The PDK used here is ASAP7 with modified .lib files: the timing, capacitance and power values were changed, while the .lef, .gds and wire RC files are unchanged. All results below are for the modified .lib, and differ from what the original PDK gives.

$ cat config.mk
export PLATFORM = asap7
export DESIGN_NAME = alu_issue_stage
export DESIGN_NICKNAME = d
export VERILOG_FILES = /design/src/rtl/alu_issue_stage.sv
export SDC_FILE = /design/constraint.sdc
export NUM_CORES = 1
export LEC_CHECK = 0
export BUFFER_PORTS_ARGS = -buffer_cell BUFx2_ASAP7_75t_R
export CORE_MARGIN = 1
export CORE_UTILIZATION = 61
export CORNER = WC
export CTS_CLUSTER_DIAMETER = 50
export CTS_CLUSTER_SIZE = 24
export DETAILED_ROUTE_END_ITERATION = 16
export PLACE_DENSITY = 0.87
export SLEW_MARGIN = 20
export SYNTH_ARGS = -nofsm -noshare
export SYNTH_HDL_FRONTEND = slang
export SYNTH_SLANG_ARGS = --single-unit
export WC_NLDM_LIB_FILES = /design/modified/asap7sc7p5t_AO_RVT_SS_nldm_211120.lib /design/modified/asap7sc7p5t_INVBUF_RVT_SS_nldm_220122.lib /design/modified/asap7sc7p5t_OA_RVT_SS_nldm_211120.lib /design/modified/asap7sc7p5t_SIMPLE_RVT_SS_nldm_211120.lib /design/modified/asap7sc7p5t_SEQ_RVT_SS_nldm_220123.lib
$ cat constraint.sdc
# times in ps, capacitances in fF
create_clock -name clock -period 864 [get_ports clock]
set_clock_uncertainty 10 [all_clocks]
set_input_delay 43.2 -clock clock [delete_from_list [all_inputs] [get_ports clock]]
set_output_delay 43.2 -clock clock [all_outputs]
set_load 1 [all_outputs]
$ cat src/rtl/alu_issue_stage.sv
// RV32I issue stage: decodes an instruction plus operands into the ALU bundle behind a registered skid buffer.
// Optional macro ALU_ISSUE_ILLEGAL_TRAP_EN: stall after issuing an illegal instruction until flush.
module alu_issue_stage #(
  parameter int unsigned XLEN         = 32,
  parameter logic [31:0] RESET_PC_TAG = 32'h0
) (
  input  logic            clock,
  input  logic            reset,
  input  logic            in_valid,
  output logic            in_ready,
  input  logic [31:0]     instruction,
  input  logic [31:0]     pc,
  input  logic [XLEN-1:0] rs1_data,
  input  logic [XLEN-1:0] rs2_data,
  input  logic            flush,
  output logic            out_valid,
  input  logic            out_ready,
  output logic [3:0]      ctrl_ALUopcode,
  output logic [XLEN-1:0] data_operandA,
  output logic [XLEN-1:0] data_operandB,
  output logic [31:0]     out_pc,
  output logic [4:0]      rd,
  output logic            reg_write,
  output logic            illegal
);

  localparam logic [6:0] OPC_OP     = 7'b0110011;
  localparam logic [6:0] OPC_OP_IMM = 7'b0010011;
  localparam logic [6:0] OPC_LUI    = 7'b0110111;
  localparam logic [6:0] OPC_AUIPC  = 7'b0010111;
  localparam logic [6:0] OPC_LOAD   = 7'b0000011;
  localparam logic [6:0] OPC_STORE  = 7'b0100011;

  typedef struct packed {
    logic [3:0]      ctrl;
    logic [XLEN-1:0] a;
    logic [XLEN-1:0] b;
    logic [31:0]     pc;
    logic [4:0]      rd;
    logic            reg_write;
    logic            illegal;
  } bundle_t;

  typedef enum logic [1:0] {
    ST_EMPTY = 2'd0,
    ST_FULL  = 2'd1,
    ST_SKID  = 2'd2
  } state_e;

  localparam bundle_t RESET_BUNDLE = '{ctrl: 4'b0000, a: '0, b: '0, pc: RESET_PC_TAG,
                                       rd: 5'd0, reg_write: 1'b0, illegal: 1'b0};

  state_e  state_q, state_d;
  bundle_t main_q, main_d;
  bundle_t skid_q, skid_d;
  logic    trap_q, trap_d;
  logic    out_valid_q, out_valid_d;
  logic    in_ready_q, in_ready_d;

  bundle_t     dec_bundle;
  logic        dec_illegal;
  logic        accept;
  logic [6:0]  opcode;
  logic [2:0]  funct3;
  logic [6:0]  funct7;
  logic [31:0] i_imm;
  logic [31:0] s_imm;
  logic [31:0] u_imm;
  logic        unused_rs_idx;

  assign opcode        = instruction[6:0];
  assign funct3        = instruction[14:12];
  assign funct7        = instruction[31:25];
  assign i_imm         = {{20{instruction[31]}}, instruction[31:20]};
  assign s_imm         = {{20{instruction[31]}}, instruction[31:25], instruction[11:7]};
  assign u_imm         = {instruction[31:12], 12'h000};
  assign unused_rs_idx = ^instruction[24:15];

  assign accept = in_valid & in_ready_q & ~flush;

  // Instruction decode into a candidate bundle; illegal encodings collapse to a NOP.
  always_comb begin
    dec_bundle           = '0;
    dec_bundle.pc        = pc;
    dec_bundle.rd        = instruction[11:7];
    dec_illegal          = 1'b0;
    case (opcode)
      OPC_OP: begin
        dec_bundle.a         = rs1_data;
        dec_bundle.b         = rs2_data;
        dec_bundle.ctrl      = {funct7[5] & ((funct3 == 3'b000) || (funct3 == 3'b101)), funct3};
        dec_bundle.reg_write = 1'b1;
        if (funct7 == 7'b0000000) begin
          dec_illegal = 1'b0;
        end else if ((funct7 == 7'b0100000) && ((funct3 == 3'b000) || (funct3 == 3'b101))) begin
          dec_illegal = 1'b0;
        end else begin
          dec_illegal = 1'b1;
        end
      end
      OPC_OP_IMM: begin
        dec_bundle.a         = rs1_data;
        dec_bundle.b         = i_imm;
        dec_bundle.ctrl      = {funct7[5] & (funct3 == 3'b101), funct3};
        dec_bundle.reg_write = 1'b1;
        case (funct3)
          3'b001:  dec_illegal = (funct7 != 7'b0000000);
          3'b101:  dec_illegal = !((funct7 == 7'b0000000) || (funct7 == 7'b0100000));
          default: dec_illegal = 1'b0;
        endcase
      end
      OPC_LUI: begin
        dec_bundle.b         = u_imm;
        dec_bundle.reg_write = 1'b1;
      end
      OPC_AUIPC: begin
        dec_bundle.a         = pc;
        dec_bundle.b         = u_imm;
        dec_bundle.reg_write = 1'b1;
      end
      OPC_LOAD: begin
        dec_bundle.a         = rs1_data;
        dec_bundle.b         = i_imm;
        dec_bundle.reg_write = 1'b1;
      end
      OPC_STORE: begin
        dec_bundle.a         = rs1_data;
        dec_bundle.b         = s_imm;
        dec_bundle.reg_write = 1'b0;
      end
      default: dec_illegal = 1'b1;
    endcase

    if (dec_illegal) begin
      dec_bundle.ctrl      = 4'b0000;
      dec_bundle.a         = '0;
      dec_bundle.b         = '0;
      dec_bundle.rd        = 5'd0;
      dec_bundle.reg_write = 1'b0;
      dec_bundle.illegal   = 1'b1;
    end else begin
      dec_bundle.reg_write = dec_bundle.reg_write & (dec_bundle.rd != 5'd0);
    end
  end

  // Buffer next-state: flush wins; out_pc parks at the tag whenever the output goes invalid.
  always_comb begin
    state_d = state_q;
    main_d  = main_q;
    skid_d  = skid_q;
    trap_d  = trap_q;
    if (flush) begin
      state_d   = ST_EMPTY;
      main_d.pc = RESET_PC_TAG;
      trap_d    = 1'b0;
    end else begin
      case (state_q)
        ST_EMPTY: begin
          if (accept) begin
            main_d  = dec_bundle;
            state_d = ST_FULL;
          end else begin
            state_d = ST_EMPTY;
          end
        end
        ST_FULL: begin
          if (accept && !out_ready) begin
            skid_d  = dec_bundle;
            state_d = ST_SKID;
          end else if (accept && out_ready) begin
            main_d  = dec_bundle;
            state_d = ST_FULL;
          end else if (out_ready) begin
            main_d.pc = RESET_PC_TAG;
            state_d   = ST_EMPTY;
          end else begin
            state_d = ST_FULL;
          end
        end
        ST_SKID: begin
          if (out_ready) begin
            main_d  = skid_q;
            state_d = ST_FULL;
          end else begin
            state_d = ST_SKID;
          end
        end
        default: begin
          main_d.pc = RESET_PC_TAG;
          state_d   = ST_EMPTY;
        end
      endcase
`ifdef ALU_ISSUE_ILLEGAL_TRAP_EN
      trap_d = trap_q | (accept & dec_bundle.illegal);
`else
      trap_d = 1'b0;
`endif
    end
    out_valid_d = (state_d != ST_EMPTY);
    in_ready_d  = (state_d != ST_SKID) & ~trap_d;
  end

  // State and bundle registers; handshake outputs are precomputed so they come straight from flops.
  always_ff @(posedge clock) begin
    if (reset) begin
      state_q     <= ST_EMPTY;
      main_q      <= RESET_BUNDLE;
      skid_q      <= RESET_BUNDLE;
      trap_q      <= 1'b0;
      out_valid_q <= 1'b0;
      in_ready_q  <= 1'b1;
    end else begin
      state_q     <= state_d;
      main_q      <= main_d;
      skid_q      <= skid_d;
      trap_q      <= trap_d;
      out_valid_q <= out_valid_d;
      in_ready_q  <= in_ready_d;
    end
  end

  assign in_ready       = in_ready_q;
  assign out_valid      = out_valid_q;
  assign ctrl_ALUopcode = main_q.ctrl;
  assign data_operandA  = main_q.a;
  assign data_operandB  = main_q.b;
  assign out_pc         = main_q.pc;
  assign rd             = main_q.rd;
  assign reg_write      = main_q.reg_write;
  assign illegal        = main_q.illegal;

endmodule

$ cat asap7_excerpts/config.mk
# From asap7/config.mk (excerpt)
# The design's config.mk overrides what is set with ?=.
export DONT_USE_CELLS          = *x1p*_ASAP7* *xp*_ASAP7*
export DONT_USE_CELLS          += SDF* ICG*
export PLACE_DENSITY ?= 0.60
export MIN_ROUTING_LAYER       ?= M2
export MIN_CLK_ROUTING_LAYER   ?= M4
export MAX_ROUTING_LAYER       ?= M7
$ cat asap7_excerpts/tech.lef
# From asap7/lef/asap7_tech_1x_201209.lef (excerpt)
LAYER M2
  TYPE ROUTING ;
  DIRECTION HORIZONTAL ;
  WIDTH 0.018 ;
  PITCH 0.045 0.036 ;
END M2
LAYER M3
  TYPE ROUTING ;
  DIRECTION VERTICAL ;
  PITCH 0.036 ;
  WIDTH 0.018 ;
END M3
LAYER M4
  TYPE ROUTING ;
  DIRECTION HORIZONTAL ;
  PITCH 0.048 ;
  WIDTH 0.024 ;
END M4
LAYER M5
  TYPE ROUTING ;
  DIRECTION VERTICAL ;
  PITCH 0.048 ;
  WIDTH 0.024 ;
END M5
LAYER M6
  TYPE ROUTING ;
  DIRECTION HORIZONTAL ;
  PITCH 0.064 ;
  WIDTH 0.032 ;
END M6
LAYER M7
  TYPE ROUTING ;
  DIRECTION VERTICAL ;
  PITCH 0.064 ;
  WIDTH 0.032 ;
  TYPE ROUTING ;
  DIRECTION VERTICAL ;
END M7
# From asap7/lef/asap7sc7p5t_28_R_1x_220121a.lef (excerpt)
SITE asap7sc7p5t
  CLASS CORE ;
  SIZE 0.054 BY 0.270 ;
END asap7sc7p5t
$ cat asap7_excerpts/setRC.tcl
# From asap7/setRC.tcl (excerpt)
# Resistance in kohm and capacitance in fF, per um of wire. Final timing uses extracted values instead.
set_layer_rc -layer M2 -resistance 4.62311E-02 -capacitance 1.84542E-01
set_layer_rc -layer M3 -resistance 3.63251E-02 -capacitance 1.53955E-01
set_layer_rc -layer M4 -resistance 2.03083E-02 -capacitance 1.89434E-01
set_layer_rc -layer M5 -resistance 1.93005E-02 -capacitance 1.71593E-01
set_layer_rc -layer M6 -resistance 1.18619E-02 -capacitance 1.76146E-01
set_layer_rc -layer M7 -resistance 1.25311E-02 -capacitance 1.47030E-01
set_wire_rc -signal -resistance 3.23151E-02 -capacitance 1.73323E-01
set_wire_rc -clock -resistance 5.13971E-02 -capacitance 1.44549E-01
$ cat asap7_excerpts/modified/cells.lib
/* modified .lib (not the original values) */
/* Excerpt of the modified library that the flow read. Cells: for some kinds of gate, the type with
   the most total area after synthesis of run 1. Some cells of the worst setup path after layout of
   run 1 are included. Some of that path's arcs have their delay table, with only the index points
   near the path's slews and loads. The other tables are samples, cut to their first index points.
   Units and nominal conditions, the same in each file, are given once. Everything else is left out.
   */
/* /design/modified/asap7sc7p5t_AO_RVT_SS_nldm_211120.lib (modified) */
library (asap7sc7p5t_AO_RVT_SS_nldm_211120) {
  delay_model : table_lookup;
  capacitive_load_unit (1,ff);
  leakage_power_unit : "1pW";
  time_unit : "1ps";
  voltage_unit : "1V";
  nom_voltage : 0.63;
  lu_table_template (delay_template_7x7_x1) {
    variable_1 : input_net_transition;
    variable_2 : total_output_net_capacitance;
  }
  power_lut_template (power_template_7x7_x1) {
    variable_1 : input_transition_time;
    variable_2 : total_output_net_capacitance;
  }
  cell (AO21x1_ASAP7_75t_R) {
    area : 0.08748;
    pin (Y) {
      direction : output;
      function : "(A1 * A2) + (B)";
      timing () {
        related_pin : "A2";
        timing_sense : positive_unate;
        timing_type : combinational;
        cell_rise (delay_template_7x7_x1) {
          index_1 ("40, 80, 160");
          index_2 ("0.72, 1.44");
          values ( \
            "36.5406, 42.0593", \
            "44.4304, 50.0536", \
            "55.8029, 61.6028" \
          );
        }
      }
    }
    pin (A1) {
      direction : input;
      capacitance : 0.540231;
      rise_capacitance : 0.540231;
      fall_capacitance : 0.532413;
    }
    pin (A2) {
      direction : input;
      capacitance : 0.554665;
      rise_capacitance : 0.554415;
      fall_capacitance : 0.554665;
    }
    pin (B) {
      direction : input;
      capacitance : 0.555598;
      rise_capacitance : 0.551608;
      fall_capacitance : 0.555598;
    }
  }
  cell (AO221x1_ASAP7_75t_R) {
    area : 0.1458;
    leakage_power () {
      value : 1195.54;
    }
    pin (Y) {
      direction : output;
      function : "(A1 * A2) + (B1 * B2) + (C)";
      internal_power () {
        related_pin : "C";
        when : "(!A1 * !A2 * !B1 * !B2)";
        rise_power (power_template_7x7_x1) {
          index_1 ("5, 10, 20");
          index_2 ("0.72, 1.44, 2.88");
          values ( \
            "0.0506485, 0.052396, 0.0539623", \
            "0.0498442, 0.0516352, 0.0532604", \
            "0.0479845, 0.0494888, 0.0510723" \
          );
        }
      }
    }
    pin (A1) {
      direction : input;
      capacitance : 0.459013;
      rise_capacitance : 0.456035;
      fall_capacitance : 0.459013;
    }
    pin (A2) {
      direction : input;
      capacitance : 0.424901;
      rise_capacitance : 0.423947;
      fall_capacitance : 0.424901;
    }
    pin (B1) {
      direction : input;
      capacitance : 0.507839;
      rise_capacitance : 0.507722;
      fall_capacitance : 0.507839;
    }
    pin (B2) {
      direction : input;
      capacitance : 0.473614;
      rise_capacitance : 0.473614;
      fall_capacitance : 0.469318;
    }
    pin (C) {
      direction : input;
      capacitance : 0.47029;
      rise_capacitance : 0.46589;
      fall_capacitance : 0.47029;
    }
  }
}
/* /design/modified/asap7sc7p5t_INVBUF_RVT_SS_nldm_220122.lib (modified) */
library (asap7sc7p5t_INVBUF_RVT_SS_nldm_211120) {
  lu_table_template (delay_template_7x7_x1) {
    variable_1 : input_net_transition;
    variable_2 : total_output_net_capacitance;
  }
  cell (BUFx3_ASAP7_75t_R) {
    area : 0.08748;
    pin (Y) {
      direction : output;
      function : "A";
      timing () {
        related_pin : "A";
        timing_sense : positive_unate;
        timing_type : combinational;
        cell_rise (delay_template_7x7_x1) {
          index_1 ("20, 40, 80, 160");
          index_2 ("11.52, 23.04, 46.08");
          values ( \
            "48.2117, 72.0305, 119.409", \
            "54.6527, 78.5036, 125.894", \
            "64.3778, 88.1436, 135.519", \
            "77.8572, 101.751, 148.918" \
          );
        }
      }
    }
    pin (A) {
      direction : input;
      capacitance : 0.487797;
      rise_capacitance : 0.487754;
      fall_capacitance : 0.487797;
    }
  }
  cell (BUFx6f_ASAP7_75t_R) {
    area : 0.1458;
    leakage_power () {
      value : 4016.97;
    }
    pin (Y) {
      direction : output;
      function : "A";
    }
    pin (A) {
      direction : input;
      capacitance : 0.928969;
      rise_capacitance : 0.928969;
      fall_capacitance : 0.927957;
    }
  }
  cell (INVx1_ASAP7_75t_R) {
    area : 0.04374;
    leakage_power () {
      value : 473.796;
    }
    pin (Y) {
      direction : output;
      function : "!A";
      timing () {
        related_pin : "A";
        timing_sense : negative_unate;
        timing_type : combinational;
        cell_rise (delay_template_7x7_x1) {
          index_1 ("5, 10");
          index_2 ("0.72, 1.44, 2.88");
          values ( \
            "9.83667, 14.4771, 23.6399", \
            "11.5884, 16.2608, 25.4342" \
          );
        }
      }
    }
    pin (A) {
      direction : input;
      capacitance : 0.509314;
      rise_capacitance : 0.509314;
      fall_capacitance : 0.508739;
    }
  }
}
/* /design/modified/asap7sc7p5t_OA_RVT_SS_nldm_211120.lib (modified) */
library (asap7sc7p5t_OA_RVT_SS_nldm_211120) {
  lu_table_template (delay_template_7x7_x1) {
    variable_1 : input_net_transition;
    variable_2 : total_output_net_capacitance;
  }
  power_lut_template (power_template_7x7_x1) {
    variable_1 : input_transition_time;
    variable_2 : total_output_net_capacitance;
  }
  cell (OA211x2_ASAP7_75t_R) {
    area : 0.11664;
    leakage_power () {
      value : 1279.49;
    }
    pin (Y) {
      direction : output;
      function : "(A1 * B * C) + (A2 * B * C)";
      timing () {
        related_pin : "A1";
        timing_sense : positive_unate;
        timing_type : combinational;
        cell_rise (delay_template_7x7_x1) {
          index_1 ("5, 10, 20");
          index_2 ("1.44, 2.88, 5.76");
          values ( \
            "40.1039, 47.0199, 58.5967", \
            "41.5747, 48.4737, 60.0645", \
            "44.7137, 51.6328, 63.2033" \
          );
        }
      }
      internal_power () {
        related_pin : "C";
        when : "(!A1 * A2 * B)";
        rise_power (power_template_7x7_x1) {
          index_1 ("5, 10");
          index_2 ("1.44, 2.88, 5.76");
          values ( \
            "0.1269, 0.130225, 0.134953", \
            "0.126303, 0.129638, 0.13441" \
          );
        }
      }
    }
    pin (A1) {
      direction : input;
      capacitance : 0.438942;
      rise_capacitance : 0.436552;
      fall_capacitance : 0.438942;
    }
    pin (A2) {
      direction : input;
      capacitance : 0.466961;
      rise_capacitance : 0.466961;
      fall_capacitance : 0.466524;
    }
    pin (B) {
      direction : input;
      capacitance : 0.353994;
      rise_capacitance : 0.353994;
      fall_capacitance : 0.349137;
    }
    pin (C) {
      direction : input;
      capacitance : 0.363901;
      rise_capacitance : 0.363901;
      fall_capacitance : 0.357221;
    }
  }
}
/* /design/modified/asap7sc7p5t_SIMPLE_RVT_SS_nldm_211120.lib (modified) */
library (asap7sc7p5t_SIMPLE_RVT_SS_nldm_211120) {
  lu_table_template (delay_template_7x7_x1) {
    variable_1 : input_net_transition;
    variable_2 : total_output_net_capacitance;
  }
  cell (AND3x1_ASAP7_75t_R) {
    area : 0.08748;
    leakage_power () {
      value : 1326.86;
    }
    pin (Y) {
      direction : output;
      function : "(A * B * C)";
    }
    pin (A) {
      direction : input;
      capacitance : 0.433448;
      rise_capacitance : 0.432166;
      fall_capacitance : 0.433448;
    }
    pin (B) {
      direction : input;
      capacitance : 0.403795;
      rise_capacitance : 0.403795;
      fall_capacitance : 0.396567;
    }
    pin (C) {
      direction : input;
      capacitance : 0.403171;
      rise_capacitance : 0.403171;
      fall_capacitance : 0.394547;
    }
  }
  cell (AND4x1_ASAP7_75t_R) {
    area : 0.10206;
    pin (Y) {
      direction : output;
      function : "(A * B * C * D)";
      timing () {
        related_pin : "D";
        timing_sense : positive_unate;
        timing_type : combinational;
        cell_rise (delay_template_7x7_x1) {
          index_1 ("40, 80, 160");
          index_2 ("0.72, 1.44");
          values ( \
            "63.7324, 72.032", \
            "70.6418, 79.2253", \
            "81.4547, 90.2089" \
          );
        }
      }
    }
    pin (A) {
      direction : input;
      capacitance : 0.436918;
      rise_capacitance : 0.436398;
      fall_capacitance : 0.436918;
    }
    pin (B) {
      direction : input;
      capacitance : 0.403643;
      rise_capacitance : 0.403643;
      fall_capacitance : 0.396684;
    }
    pin (C) {
      direction : input;
      capacitance : 0.400774;
      rise_capacitance : 0.400774;
      fall_capacitance : 0.392605;
    }
    pin (D) {
      direction : input;
      capacitance : 0.41592;
      rise_capacitance : 0.41592;
      fall_capacitance : 0.406694;
    }
  }
  cell (NAND2x1_ASAP7_75t_R) {
    area : 0.08748;
    leakage_power () {
      value : 764.925;
    }
    pin (Y) {
      direction : output;
      function : "(!A) + (!B)";
      timing () {
        related_pin : "A";
        timing_sense : negative_unate;
        timing_type : combinational;
        cell_rise (delay_template_7x7_x1) {
          index_1 ("5, 10, 20");
          index_2 ("0.72, 1.44, 2.88");
          values ( \
            "12.3789, 16.3041, 23.989", \
            "13.7386, 17.6975, 25.4143", \
            "16.6642, 20.5991, 28.3162" \
          );
        }
      }
    }
    pin (A) {
      direction : input;
      capacitance : 0.961895;
      rise_capacitance : 0.961895;
      fall_capacitance : 0.928117;
    }
    pin (B) {
      direction : input;
      capacitance : 0.961422;
      rise_capacitance : 0.961326;
      fall_capacitance : 0.961422;
    }
  }
  cell (NOR2x1_ASAP7_75t_R) {
    area : 0.08748;
    leakage_power () {
      value : 1217.28;
    }
    pin (Y) {
      direction : output;
      function : "(!A * !B)";
      timing () {
        related_pin : "A";
        timing_sense : negative_unate;
        timing_type : combinational;
        cell_rise (delay_template_7x7_x1) {
          index_1 ("20, 40, 80");
          index_2 ("1.44, 2.88, 5.76");
          values ( \
            "28.671, 40.194, 62.9395", \
            "34.6065, 46.7129, 69.5231", \
            "42.1331, 56.6185, 81.8646" \
          );
        }
      }
    }
    pin (A) {
      direction : input;
      capacitance : 0.930803;
      rise_capacitance : 0.903961;
      fall_capacitance : 0.930803;
    }
    pin (B) {
      direction : input;
      capacitance : 0.946097;
      rise_capacitance : 0.946097;
      fall_capacitance : 0.944392;
    }
  }
  cell (OR2x2_ASAP7_75t_R) {
    area : 0.08748;
    leakage_power () {
      value : 1499.89;
    }
    pin (Y) {
      direction : output;
      function : "(A) + (B)";
      timing () {
        related_pin : "A";
        timing_sense : positive_unate;
        timing_type : combinational;
        cell_rise (delay_template_7x7_x1) {
          index_1 ("5, 10");
          index_2 ("1.44, 2.88, 5.76");
          values ( \
            "36.5765, 44.0165, 57.4822", \
            "39.2168, 46.6498, 60.1579" \
          );
        }
      }
    }
    pin (A) {
      direction : input;
      capacitance : 0.525068;
      rise_capacitance : 0.515754;
      fall_capacitance : 0.525068;
    }
    pin (B) {
      direction : input;
      capacitance : 0.540371;
      rise_capacitance : 0.540371;
      fall_capacitance : 0.539255;
    }
  }
  cell (XOR2x2_ASAP7_75t_R) {
    area : 0.16038;
    leakage_power () {
      value : 1448.27;
    }
    pin (Y) {
      direction : output;
      function : "(A * !B) + (!A * B)";
      timing () {
        related_pin : "A";
        timing_sense : positive_unate;
        timing_type : combinational;
        when : "!B";
        cell_rise (delay_template_7x7_x1) {
          index_1 ("5, 10, 20");
          index_2 ("1.44, 2.88, 5.76");
          values ( \
            "28.833, 34.1623, 43.3447", \
            "30.1043, 35.4223, 44.5982", \
            "32.2945, 37.6122, 46.7733" \
          );
        }
      }
    }
    pin (A) {
      direction : input;
      capacitance : 0.720167;
      rise_capacitance : 0.665981;
      fall_capacitance : 0.720167;
    }
    pin (B) {
      direction : input;
      capacitance : 0.765983;
      rise_capacitance : 0.765983;
      fall_capacitance : 0.759179;
    }
  }
}
/* /design/modified/asap7sc7p5t_SEQ_RVT_SS_nldm_220123.lib (modified) */
library (asap7sc7p5t_SEQ_RVT_SS_nldm_220123) {
  lu_table_template (delay_template_7x7) {
    variable_1 : input_net_transition;
    variable_2 : total_output_net_capacitance;
  }
  power_lut_template (passive_power_template_7x1) {
    variable_1 : input_transition_time;
  }
  cell (DFFHQNx1_ASAP7_75t_R) {
    area : 0.2916;
    leakage_power () {
      value : 1637.08;
    }
    pin (QN) {
      direction : output;
      function : "IQN";
      timing () {
        related_pin : "CLK";
        timing_sense : non_unate;
        timing_type : rising_edge;
        cell_fall (delay_template_7x7) {
          index_1 ("20, 40");
          index_2 ("2.88, 5.76, 11.52");
          values ( \
            "77.5659, 92.9985, 118.221", \
            "83.0987, 98.5341, 123.802" \
          );
        }
      }
    }
    pin (CLK) {
      direction : input;
      capacitance : 0.393041;
      rise_capacitance : 0.392979;
      fall_capacitance : 0.393041;
      internal_power () {
        when : "(!D * !QN)";
        fall_power (passive_power_template_7x1) {
          index_1 ("5, 10, 20");
          values ( \
            "0.266268, 0.265027, 0.26261" \
          );
        }
      }
    }
    pin (D) {
      direction : input;
      capacitance : 0.461759;
      rise_capacitance : 0.461759;
      fall_capacitance : 0.456418;
    }
    ff (IQN,IQNN) {
      clocked_on : "CLK";
      next_state : "!D";
    }
  }
}
# results with the modified .lib
# Cells and area after synthesis of run 1, for the excerpt's cell types
[synth_cells_by_type] lib_cell="DFFHQNx1" n=218 area_um2=63.569
[synth_cells_by_type] lib_cell="AO221x1" n=123 area_um2=17.933
[synth_cells_by_type] lib_cell="OA211x2" n=108 area_um2=12.597
[synth_cells_by_type] lib_cell="BUFx6f" n=71 area_um2=10.352
[synth_cells_by_type] lib_cell="INVx1" n=225 area_um2=9.842
[synth_cells_by_type] lib_cell="AO21x1" n=90 area_um2=7.873
[synth_cells_by_type] lib_cell="NOR2x1" n=79 area_um2=6.911
[synth_cells_by_type] lib_cell="AND3x1" n=44 area_um2=3.849
[synth_cells_by_type] lib_cell="NAND2x1" n=36 area_um2=3.149
[synth_cells_by_type] lib_cell="OR2x2" n=35 area_um2=3.062
[synth_cells_by_type] lib_cell="BUFx3" n=19 area_um2=1.662
[synth_cells_by_type] lib_cell="AND4x1" n=4 area_um2=0.408
[synth_cells_by_type] lib_cell="XOR2x2" n=1 area_um2=0.160
[synth_cells_by_type] lib_cell="other types (19)" n=234 area_um2=23.022
[synth_cells_by_type] lib_cell="total" n=1287 area_um2=164.390

# Cell delays on the worst setup path of the routed design of run 1
# With extracted wires. A load is pins plus wire; the timer also models wire resistance, so a delay can differ from the table's value at that load.
[layout_path_start] kind="register to register" launch_clk_at_ps=116.5
[layout_arcs] lib_cell="DFFHQNx1" pins="CLK -> QN" edges="rise -> fall" input_wire_delay_ps=0.0 input_slew_ps=33.8 load_cap_fF=6.32 arc_delay_ps=98.7 t_out_ps=215.3
[layout_arcs] lib_cell="NOR2x1" pins="A -> Y" edges="fall -> rise" input_wire_delay_ps=1.1 input_slew_ps=72.9 load_cap_fF=2.74 arc_delay_ps=53.4 t_out_ps=269.7
[layout_arcs] lib_cell="AND5x2" pins="E -> Y" edges="rise -> rise" input_wire_delay_ps=0.1 input_slew_ps=67.4 load_cap_fF=1.15 arc_delay_ps=88.1 t_out_ps=358.0
[layout_arcs] lib_cell="BUFx3" pins="A -> Y" edges="rise -> rise" input_wire_delay_ps=0.1 input_slew_ps=30.4 load_cap_fF=27.77 arc_delay_ps=81.7 t_out_ps=439.8
[layout_arcs] lib_cell="AND4x1" pins="D -> Y" edges="rise -> rise" input_wire_delay_ps=1.4 input_slew_ps=141.6 load_cap_fF=1.31 arc_delay_ps=86.1 t_out_ps=527.2
[layout_arcs] lib_cell="BUFx3" pins="A -> Y" edges="rise -> rise" input_wire_delay_ps=0.1 input_slew_ps=43.1 load_cap_fF=30.82 arc_delay_ps=90.6 t_out_ps=617.9
[layout_arcs] lib_cell="AO21x1" pins="A2 -> Y" edges="rise -> rise" input_wire_delay_ps=7.6 input_slew_ps=158.7 load_cap_fF=0.58 arc_delay_ps=54.5 t_out_ps=680.0
[layout_capture] t_arrival_ps=680.0 required_ps=953.5 slack_ps=273.5

# results with the modified .lib
==> results of run 1 <==
-- kinds of logic (layout without fill, tap and decap cells) --
group	Yosys count	in the layout	synth area share [%]
simple gates	224	224	12.3
compound gates	376	376	27.3
flops	218	218	38.7
xor+xnor	1	1	0.0976
buf+inv	468	694	21.7
-- synth_stat cells (all sizes together) (2+ instances only) --
| library cell | number |
|---|---|
| AND3 | 44 |
| DFFHQN | 218 |
| AO221 | 123 |
| AO21 | 91 |
| AND4 | 5 |
| NOR2 | 79 |
| OR4 | 2 |
| OR3 | 5 |
| OR2 | 38 |
| OR5 | 2 |
| OA21 | 10 |
| INV | 226 |
| AO22 | 5 |
| BUF | 242 |
| AO32 | 35 |
| AND2 | 10 |
| AND5 | 2 |
| AOI211 | 2 |
| OA211 | 108 |
| NAND2 | 36 |
-- layer usage --
layer  track usage [%]  wire, um
M5                4.15       208
M6                   0         0
M3                25.5      1850
M4                3.84       573
M2                30.4      1280
M7                   0         0
-- where the power goes --
group / total, mW / switching, mW / internal [mW]
logic: 0.0555 / 0.0302 / 0.0240
clock network: 0.0903 / 0.0658 / 0.0244
registers: 0.146 / 0.00233 / 0.143
total: 0.292 / 0.0984 / 0.192
-- registers in the layout, summed over array words and instances (netlist names), 2 cells and up --
name and flops:
skid_q 107, data_operandA 32, data_operandB 32, out_pc 32, rd 5, ctrl_ALUopcode 4
state_q 2
-- final cells by class --
type,count,area (um2),share of cell area [%]
inverters,226,9.94,5.54
flip-flops and latches,218,63.6,35.4
clock inverters,2,0.510,0.284
well taps,120,3.50,1.95
clock buffers,13,2.06,1.15
repair buffers,453,34.7,19.3
multi-input cells,601,65.2,36.3
-- worst register-to-register path: stages (launching register included) --
cell and delay, ps:
DFFHQNx1_ASAP7_75t_R 99, NOR2x1_ASAP7_75t_R 54, AND5x2_ASAP7_75t_R 88, BUFx3_ASAP7_75t_R 82
AND4x1_ASAP7_75t_R 87, BUFx3_ASAP7_75t_R 91, AO21x1_ASAP7_75t_R 62
-- per-stage QoR --
step / cells / cell area (um2) / setup WS (ps) / util, %
after floorplan: 1287 / 164 / 382 / -
after global placement: 1423 / 162 / 210 / 60.9
after detailed placement: 1425 / 162 / 206 / 61.0
after CTS: 1607 / 177 / 259 / 66.6
after global routing: 1633 / 179 / 252 / 67.7
final: 1633 / 179 / 273 / 67.7
-- worst max-delay path by stage --
stage,startpoint,endpoint,slack [ps],cells after the start
2_1_floorplan,in_ready,ctrl_ALUopcode[3],382,8
3_3_place_gp,instruction[25],data_operandA[13],210,8
3_5_place_dp,instruction[25],data_operandA[10],206,8
5_1_grt,state_q[0],skid_q[91],252,6
6_report,state_q[0],skid_q[92],273,6
4_1_cts,state_q[0],data_operandA[1],259,6
==> summary.txt, run 1 <==
========================================================================================================
Final TNS setup ...........................................................................         0 ps
Number of standard cells after synthesis ..................................................        1,287
Area grow syn2layout ......................................................................        9.15%
Total detailed-routing wirelength .........................................................      3.91 mm
Hold-critical path endpoint ...............................................................   skid_q[81]
Min-delay src ............................................................................. rs1_data[10]
Drc violations ............................................................................            0
Cell family with most CP delay ............................................................ simple AND/OR/NAND/NOR gates
Crit. End Element .........................................................................         flop
Final critical-path share of the clock period .............................................        68.3%
Number of maximum-capacitance violations ..................................................            0
Iteration-0 DRC count of the detailed router ..............................................          363
Sequential fraction of the synthesis area .................................................        38.7%
Power per Cell Area .......................................................................  1630 mW/mm2
Detail-routed net length per standard cell ................................................      2.40 um
Worst R2R End .............................................................................   skid_q[92]
Number of distinct library cells after synthesis ..........................................           32
Largest net degree at the start of global routing .........................................           72
Upper clock frequency limit ...............................................................     1690 MHz
Full die area .............................................................................      339 um2
Min-Delay Path Depth ......................................................................            4
Post-layout nets ..........................................................................        1,646
Portion of synthesized cell area occupied by the leading cell type ........................        38.7%
Total routing resource utilization after global routing ...................................        13.0%
Core footprint ............................................................................      265 um2
Class of the tightest hold or removal check ...............................................       in2reg
Clock tree from TritonCTS .................................................................         done
Slack of the worst reg-to-reg path ........................................................       273 ps
Fraction of final layout cells sized beyond drive strength 1 ..............................        42.4%
Total gr overflow .........................................................................            0
Register bit total from synthesis .........................................................          218
Cts-stage hold buffer count ...............................................................          167
RD Place Congestion .......................................................................        0.557
Count of vias placed by the detailed router ...............................................       12,900
CP Class ..................................................................................      reg2reg
Count of endpoints failing setup in the final report ......................................            0
Number of global-route vias before repair .................................................       11,500
Leading cell types by total area after synthesis .......................................... DFFHQNx1_ASAP7_75t_R, AO221x1_ASAP7_75t_R, OA211x2_ASAP7_75t_R
Post-CTS clock slew at the launch and capture registers of the worst setup and hold paths .        35 ps
Max-slew violation count ..................................................................            0
RSZ-0062 raised after global routing ......................................................        false
Vertical die dimension ....................................................................      18.4 um
Most instantiated flip-flop cell in the synthesis netlist ................................. DFFHQNx1_ASAP7_75t_R
Result of the run .........................................................................    completed
Overall power after layout ................................................................       292 uW
Time the final worst path needs with I/O delays and setup .................................       591 ps
Cell accounting for the most synthesized area ............................................. DFFHQNx1_ASAP7_75t_R
Commonest non-fill, non-tap cell in the layout ............................................ BUFx2_ASAP7_75t_R
Largest vdd supply drop ...................................................................      1460 uV
Cell chosen for the clock root ............................................................ BUFx4_ASAP7_75t_R
Global-route wire length before repair ....................................................      5.88 mm
Post-CTS setup buffer count ...............................................................            0
Largest stage delay on the critical path ..................................................        99 ps
Standby leakage power .....................................................................      1570 nW
Number of sinks driven by the clock tree ..................................................          218
Crit path buf inv count ...................................................................            2
Crit Reg-Reg Startpoint ...................................................................   state_q[0]
Post-Route Hold Slack .....................................................................      7.48 ps
Number of search-and-repair iterations in the first detailed-routing pass .................            4
Count of cells along the worst register-to-register path ..................................            6
Count of port buffers added during placement ..............................................          241
Data arrival, critical path ...............................................................       680 ps
Resized Gates After CTS ...................................................................            0
Crit path max-delay cell type ............................................................. DFFHQNx1_ASAP7_75t_R
Antenna Diode Count .......................................................................            0
Hold Vio Cnt, Final .......................................................................            0
Largest fanout of any net on the critical path ............................................           40
Clock insertion delay at the later pin of the skew report .................................       123 ps
Cell with the most instances on the worst path ............................................ BUFx3_ASAP7_75t_R
Placement Rows ............................................................................           60
Number of vias per cell ...................................................................         7.88
CTS Buffer Depth ..........................................................................            3
Io pins ...................................................................................          242
Mapped Avg Cell Area ......................................................................    0.128 um2
Detailed placer's ending HPWL .............................................................      2.39 mm
Cells along the critical path ............................................................. NOR2x1 -> AND5x2 -> BUFx3 -> AND4x1 -> BUFx3 -> AO21x1
Mapped Nets ...............................................................................        1,420
Relative slew margins .....................................................................        23.0%
Deepest level of the CTS H-tree ...........................................................            1
Clock buffers created by TritonCTS ........................................................           13
X dimension of the die ....................................................................      18.4 um
Fillcell total ............................................................................        1,184
Slew at the pin with the worst max-slew slack .............................................       246 ps
Syn Std Cell Area .........................................................................      164 um2
Most frequent cells in the layout ......................................................... BUFx2_ASAP7_75t_R, INVx1_ASAP7_75t_R, DFFHQNx1_ASAP7_75t_R
Ys async rst share ........................................................................           0%
Remaining antenna violation count .........................................................            0
Number of warnings issued by yosys ........................................................            1
CP startpoint kind ........................................................................         flop
Required time of the critical path ........................................................       954 ps
Initial standard-cell utilization of the core .............................................        62.0%
========================================================================================================
Note: power is estimated with default switching activity, not from simulation.
==> run 2, diff against run 1 <==
--- a/config.mk
+++ b/config.mk
@@ -7,12 +7,12 @@
 export LEC_CHECK = 0
 export BUFFER_PORTS_ARGS = -buffer_cell BUFx2_ASAP7_75t_R
 export CORE_MARGIN = 1
-export CORE_UTILIZATION = 61
+export CORE_UTILIZATION = 57
 export CORNER = WC
 export CTS_CLUSTER_DIAMETER = 50
 export CTS_CLUSTER_SIZE = 24
 export DETAILED_ROUTE_END_ITERATION = 16
-export PLACE_DENSITY = 0.87
+export PLACE_DENSITY = 0.83
 export SLEW_MARGIN = 20
 export SYNTH_ARGS = -nofsm -noshare
 export SYNTH_HDL_FRONTEND = slang
==> constraint.sdc (replaced) <==
# times in ps, capacitances in fF
create_clock -name clock -period 560 [get_ports clock]
set_clock_uncertainty 10 [all_clocks]
set_input_delay 28 -clock clock [delete_from_list [all_inputs] [get_ports clock]]
set_output_delay 28 -clock clock [all_outputs]
set_load 1 [all_outputs]
# results with the modified .lib
==> run 2 against run 1 <==
Global-route usage is 0.16 points lower. Maximum frequency increased by 14%. Clock power up 54%. Critical path depth rose by 1. Worst setup slack lost 230 ps. Design area up 2.8%. Non-clock buffer count rose by 76. Combinational power up 59%. Routed wire length up 3.6%. Largest cell class unchanged.
==> summary.txt, run 2 (synthesized netlist as in run 1, its figures left out) <==
========================================================================================================
Detail-routed net length per standard cell ................................................      2.37 um   -1.2%
Standby leakage power .....................................................................      1630 nW   +4.0%
Hold Vio Cnt, Final .......................................................................            0   unchanged
Full die area .............................................................................      360 um2   +6.2%
Count of vias placed by the detailed router ...............................................       13,100   +2.1%
Post-CTS clock slew at the launch and capture registers of the worst setup and hold paths .        35 ps   about the same
Largest net degree at the start of global routing .........................................           57   -21%
Most frequent cells in the layout ......................................................... BUFx2_ASAP7_75t_R, INVx1_ASAP7_75t_R, DFFHQNx1_ASAP7_75t_R
Min-Delay Path Depth ......................................................................            4   unchanged
Placement Rows ............................................................................           62   +3.3%
Count of cells along the worst register-to-register path ..................................            7   +1
Final critical-path share of the clock period .............................................        92.8%   +24 points
Drc violations ............................................................................            0   unchanged
Io pins ...................................................................................          242   unchanged
Number of search-and-repair iterations in the first detailed-routing pass .................            4   unchanged
Deepest level of the CTS H-tree ...........................................................            1   unchanged
Crit. End Element .........................................................................         flop
RSZ-0062 raised after global routing ......................................................        false
Number of sinks driven by the clock tree ..................................................          218   unchanged
Antenna Diode Count .......................................................................            0   unchanged
Post-layout nets ..........................................................................        1,722   +4.6%
Power per Cell Area .......................................................................  2450 mW/mm2   +51%
Relative slew margins .....................................................................        33.6%   +11 points
Clock tree from TritonCTS .................................................................         done
M4 track utilization from global routing ..................................................        3.33%   -0.51 points
Cell chosen for the clock root ............................................................ BUFx4_ASAP7_75t_R
Clock insertion delay at the later pin of the skew report .................................       119 ps   -4 ps
Iteration-0 DRC count of the detailed router ..............................................          512   +41%
Number of maximum-capacitance violations ..................................................            0   unchanged
Initial standard-cell utilization of the core .............................................        57.9%   -4.1 points
Largest vdd supply drop ...................................................................      1380 uV   -5.6%
Crit Reg-Reg Startpoint ...................................................................   state_q[0]
Clock buffers created by TritonCTS ........................................................           13   unchanged
Upper clock frequency limit ...............................................................     1920 MHz   +14%
Number of vias per cell ...................................................................         7.67   -2.6%
Min-delay src .............................................................................        pc[0]
M2 GRT Util ...............................................................................        29.7%   -0.71 points
Fraction of final layout cells sized beyond drive strength 1 ..............................        45.2%   +2.7 points
Post-Route Hold Slack .....................................................................      5.20 ps   -2.28 ps
Slack of the worst reg-to-reg path ........................................................        40 ps   -233 ps
CTS Buffer Depth ..........................................................................            3   unchanged
Max-slew violation count ..................................................................            0   unchanged
Flip-flop count of the largest register, all copies and words added .......................          107   unchanged
Result of the run .........................................................................    completed
M3 Resource Use GR ........................................................................        25.7%   +0.19 points
Slew at the pin with the worst max-slew slack .............................................       213 ps   -33.8 ps
Core footprint ............................................................................      284 um2   +7.1%
Gr busiest metal ..........................................................................           M2
RD Place Congestion .......................................................................        0.551   -1.1%
Total gr overflow .........................................................................            0   unchanged
Time the final worst path needs with I/O delays and setup .................................       520 ps   -70.8 ps
Largest fanout of any net on the critical path ............................................           14   -65%
Hold-critical path endpoint ...............................................................   skid_q[71]
Class of the tightest hold or removal check ...............................................       in2reg
Count of endpoints failing setup in the final report ......................................            0   unchanged
Count of port buffers added during placement ..............................................          241   unchanged
CP Class ..................................................................................      reg2reg
Register name with the most flops .........................................................       skid_q
Data arrival, critical path ...............................................................       627 ps   -53 ps
Area grow syn2layout ......................................................................        12.2%
Final TNS setup ...........................................................................         0 ps   unchanged
Total detailed-routing wirelength .........................................................      4.05 mm   +3.6%
Commonest non-fill, non-tap cell in the layout ............................................ BUFx2_ASAP7_75t_R
Fillcell total ............................................................................        1,288   +8.8%
Detailed placer's ending HPWL .............................................................      2.46 mm   +3.1%
X dimension of the die ....................................................................      19.0 um   +3.1%
Required time of the critical path ........................................................       667 ps   -286 ps
CP startpoint kind ........................................................................         flop
Post-CTS setup buffer count ...............................................................            0   unchanged
Number of global-route vias before repair .................................................       11,900   +3.6%
Vertical die dimension ....................................................................      19.0 um   +3.1%
Worst R2R End .............................................................................   skid_q[59]
Overall power after layout ................................................................       452 uW   +55%
Remaining antenna violation count .........................................................            0   unchanged
Global-route wire length before repair ....................................................      6.10 mm   +3.7%
Total routing resource utilization after global routing ...................................        12.9%   -0.16 points
========================================================================================================
==> run 2: worst max path at each step <==
stage,slack (ps),startpoint,depth (start not counted),to
2_1_floorplan,78,in_ready,8,ctrl_ALUopcode[3]
3_3_place_gp,50,instruction[25],8,skid_q[6]
3_5_place_dp,49,instruction[25],8,skid_q[6]
4_1_cts,43,state_q[0],7,skid_q[59]
5_1_grt,23,state_q[0],7,skid_q[59]
6_report,40,state_q[0],7,skid_q[59]
==> run 2: metrics by stage <==
stage / area (um2) / instances / worst slack (ps) / utilization (%)
final: 185 / 1712 / 40.2 / 65.0
after global routing: 185 / 1712 / 23.3 / 65.0
after CTS: 183 / 1687 / 43.4 / 64.4
after detailed placement: 163 / 1440 / 49.2 / 57.5
after global placement: 163 / 1440 / 49.7 / 57.5
after floorplan: 164 / 1287 / 78.4 / -
==> run 2: layout make-up <==
type | instances | area, um2 | share of cell area, %
timing repair buffer | 529 | 39.7 | 21.5
clock inverter | 1 | 0.437 | 0.237
sequential | 218 | 63.6 | 34.5
multi-input combinational | 601 | 65.2 | 35.3
inverter | 226 | 9.94 | 5.39
tap | 124 | 3.62 | 1.96
clock buffer | 13 | 2.06 | 1.11
==> run 2: power by group <==
| part | internal, mW | switching, mW |
|---|---|---|
| clock | 0.0373 | 0.101 |
| sequential | 0.221 | 0.00351 |
| combinational | 0.0390 | 0.0477 |
| total | 0.297 | 0.153 |
==> run 2: worst max-delay path, stage by stage, from the launching register on <==
cell	delay, ps
DFFHQNx1_ASAP7_75t_R	72
NOR2x1_ASAP7_75t_R	45
AND5x2_ASAP7_75t_R	97
OR2x2_ASAP7_75t_R	108
BUFx3_ASAP7_75t_R	84
NOR2x1_ASAP7_75t_R	34
AO21x1_ASAP7_75t_R	39
BUFx2_ASAP7_75t_R	27
==> run 2: routing by layer <==
metal | part of all wire [%] | wire (um)
M6 | 0 | 0
M7 | 0 | 0
M5 | 5.5 | 223
M2 | 33 | 1320
M4 | 15 | 593
M3 | 47 | 1920
==> run 2: what timing repair did <==
action	CTS	global route
hold buffers	233	25
hold endpoints to repair	146	25
endpoints found under the setup margin	0	0
gates resized for setup	0	0
==> run 3, diff against run 2 <==
--- a/config.mk
+++ b/config.mk
@@ -13,6 +13,7 @@
 export CTS_CLUSTER_SIZE = 24
 export DETAILED_ROUTE_END_ITERATION = 16
 export PLACE_DENSITY = 0.83
+export RECOVER_POWER = 50
 export SLEW_MARGIN = 20
 export SYNTH_ARGS = -nofsm -noshare
 export SYNTH_HDL_FRONTEND = slang
# results with the modified .lib
==> run 3 against run 2 <==
Clock power about the same. Final cell count stayed put. Register-to-register slack is essentially flat. Routed wire length unchanged. Critical path type unchanged. Non-clock buffer count is the same.
==> summary.txt, run 3 (synthesized netlist as in run 1, its figures left out) <==
========================================================================================================
Sw frac ...................................................................................        33.8%   about the same
Standby leakage power .....................................................................      1630 nW   about the same
Result of the run .........................................................................    completed
Remaining antenna violation count .........................................................            0   unchanged
CTS Buffer Depth ..........................................................................            3   unchanged
Clock power frac ..........................................................................        30.7%   about the same
Total detailed-routing wirelength .........................................................      4.05 mm   unchanged
Number of global-route vias before repair .................................................       11,900   unchanged
Largest fanout of any net on the critical path ............................................           14   unchanged
RSZ-0062 raised after global routing ......................................................        false
Commonest non-fill, non-tap cell in the layout ............................................ BUFx2_ASAP7_75t_R
Cells along the critical path ............................................................. NOR2x1 -> AND5x2 -> OR2x2 -> BUFx3 -> NOR2x1 -> AO21x1 -> BUFx2
Class of the tightest hold or removal check ...............................................       in2reg
Final critical-path share of the clock period .............................................        92.7%   -0.098 points
Number of search-and-repair iterations in the first detailed-routing pass .................            4   unchanged
Hold Vio Cnt, Final .......................................................................            0   unchanged
Cell chosen for the clock root ............................................................ BUFx4_ASAP7_75t_R
Full die area .............................................................................      360 um2   unchanged
Time the final worst path needs with I/O delays and setup .................................       519 ps   -0.548 ps
Iteration-0 DRC count of the detailed router ..............................................          512   unchanged
Relative slew margins .....................................................................        33.6%   unchanged
Crit. End Element .........................................................................         flop
Total routing resource utilization after global routing ...................................        12.9%   unchanged
Power per Cell Area .......................................................................  2450 mW/mm2   about the same
Final setup slack of the worst path .......................................................      40.8 ps   +0.549 ps
Total gr overflow .........................................................................            0   unchanged
RD Place Congestion .......................................................................        0.551   unchanged
Core footprint ............................................................................      284 um2   unchanged
Deepest level of the CTS H-tree ...........................................................            1   unchanged
Post-layout nets ..........................................................................        1,722   unchanged
Detail-routed net length per standard cell ................................................      2.37 um   unchanged
Antenna Diode Count .......................................................................            0   unchanged
Upper clock frequency limit ...............................................................     1930 MHz   +0.11%
Count of endpoints failing setup in the final report ......................................            0   unchanged
Largest vdd supply drop ...................................................................      1380 uV   about the same
Flip-flop count of the largest register, all copies and words added .......................          107   unchanged
Gate power share ..........................................................................        19.5%   about the same
Number of sinks driven by the clock tree ..................................................          218   unchanged
Largest net degree at the start of global routing .........................................           57   unchanged
Pre-CTS worst setup slack .................................................................      49.2 ps   unchanged
Vertical die dimension ....................................................................      19.0 um   unchanged
Count of port buffers added during placement ..............................................          241   unchanged
Switching component of the power ..........................................................       153 uW   unchanged
Total instance count after detailed placement .............................................        1,440   unchanged
Fillcell total ............................................................................        1,289   +0.078%
Clock tree from TritonCTS .................................................................         done
Cell with the most instances on the worst path ............................................ NOR2x1_ASAP7_75t_R
Share of total power in sequential cells ..................................................        49.8%   about the same
Clock insertion delay at the later pin of the skew report .................................       119 ps   about the same
Placement Rows ............................................................................           62   unchanged
Crit path buf inv count ...................................................................            2   unchanged
CP Class ..................................................................................      reg2reg
Post-CTS clock slew at the launch and capture registers of the worst setup and hold paths .        35 ps   about the same
Internal portion of total power ...........................................................       297 uW   about the same
Count of vias placed by the detailed router ...............................................       13,100   unchanged
Cell family with most CP delay ............................................................ simple AND/OR/NAND/NOR gates
Largest stage delay on the critical path ..................................................       107 ps   about the same
Data arrival, critical path ...............................................................       626 ps   about the same
Max-slew violation count ..................................................................            0   unchanged
Fraction of final layout cells sized beyond drive strength 1 ..............................        45.2%   unchanged
Final TNS setup ...........................................................................         0 ps   unchanged
Non-filler instance count after layout ....................................................        1,712   unchanged
Area grow syn2layout ......................................................................        12.2%   about the same
Crit path max-delay cell type ............................................................. OR2x2_ASAP7_75t_R
Number of maximum-capacitance violations ..................................................            0   unchanged
Slew at the pin with the worst max-slew slack .............................................       213 ps   unchanged
Final design utilization ..................................................................        65.0%   about the same
Resized Gates After CTS ...................................................................            0   unchanged
Io pins ...................................................................................          242   unchanged
Drc violations ............................................................................            0   unchanged
Required time of the critical path ........................................................       667 ps   about the same
Slack of the worst reg-to-reg path ........................................................        41 ps   about the same
Most frequent cells in the layout ......................................................... BUFx2_ASAP7_75t_R, INVx1_ASAP7_75t_R, DFFHQNx1_ASAP7_75t_R
CP startpoint kind ........................................................................         flop
Clock buffers created by TritonCTS ........................................................           13   unchanged
Initial standard-cell utilization of the core .............................................        57.9%   unchanged
Number of vias per cell ...................................................................         7.67   unchanged
Detailed placer's ending HPWL .............................................................      2.46 mm   unchanged
Global-route wire length before repair ....................................................      6.10 mm   unchanged
X dimension of the die ....................................................................      19.0 um   unchanged
Post-Route Hold Slack .....................................................................      5.20 ps   unchanged
Register name with the most flops .........................................................       skid_q
========================================================================================================
==> run 3: cell count changes in the layout (fill, tap and decap cells not counted) <==
cell / before / now
BUFx2_ASAP7_75t_R: 499 / 500
BUFx3_ASAP7_75t_R: 18 / 17
==> run 3: final timing paths <==
check	start	endpoint	cells past startpoint
worst max-delay path	state_q[0]	skid_q[59]	7
worst min-delay path	pc[0]	skid_q[71]	4
worst max register to register	state_q[0]	skid_q[59]	7
worst min register to register	out_pc[14]	out_pc[14]	2
==> run 3: final cells by class <==
class                           instances  area, um2  share of cell area [%]
Clock buffer                           13       2.06                    1.11
Clock inverter                          1      0.437                   0.237
Inverter                              226       9.94                    5.39
Multi-Input combinational cell        601       65.2                    35.3
Sequential cell                       218       63.6                    34.5
Tap cell                              124       3.62                    1.96
Timing Repair Buffer                  529       39.7                    21.5
==> run 3: power groups by stage <==
stage                     sequential [mW]  combinational (mW)  clock (mW)
final                               0.225              0.0880       0.139
after CTS                           0.225              0.0846       0.140
after detailed placement            0.233              0.0712           0
after floorplan                     0.233              0.0600           0
after global placement              0.233              0.0708           0
after global routing                0.225              0.0924       0.149
==> run 3: worst min-delay path, cell delays in order <==
cell,delay (ps)
BUFx2_ASAP7_75t_R,24
BUFx2_ASAP7_75t_R,28
AO32x1_ASAP7_75t_R,41
AO21x1_ASAP7_75t_R,33
==> run 3: layer usage <==
layer / share of wire, % / track usage (%) / vias to the layer above / wire [um]
M6: 0 / 0 / 0 / 0
M1: - / - / 4877 / -
M7: 0 / 0 / - / 0
M4: 15 / 3.33 / 202 / 593
M3: 47 / 25.7 / 1298 / 1920
M5: 5.5 / 4.13 / 0 / 223
M2: 33 / 29.7 / 6754 / 1320
==> run 3: what timing repair did <==
item,in CTS,in global routing
endpoints found under the setup margin,0,0
hold buffers,233,25
hold endpoints to repair,146,25
setup buffers,0,0
==> run 3: through the flow <==
stage                     instance area (um2)  power, mW
after global routing                      184      0.466
after detailed placement                  163      0.304
final                                     184      0.452
after floorplan                           164      0.293
after global placement                    163      0.304
after CTS                                 183      0.449
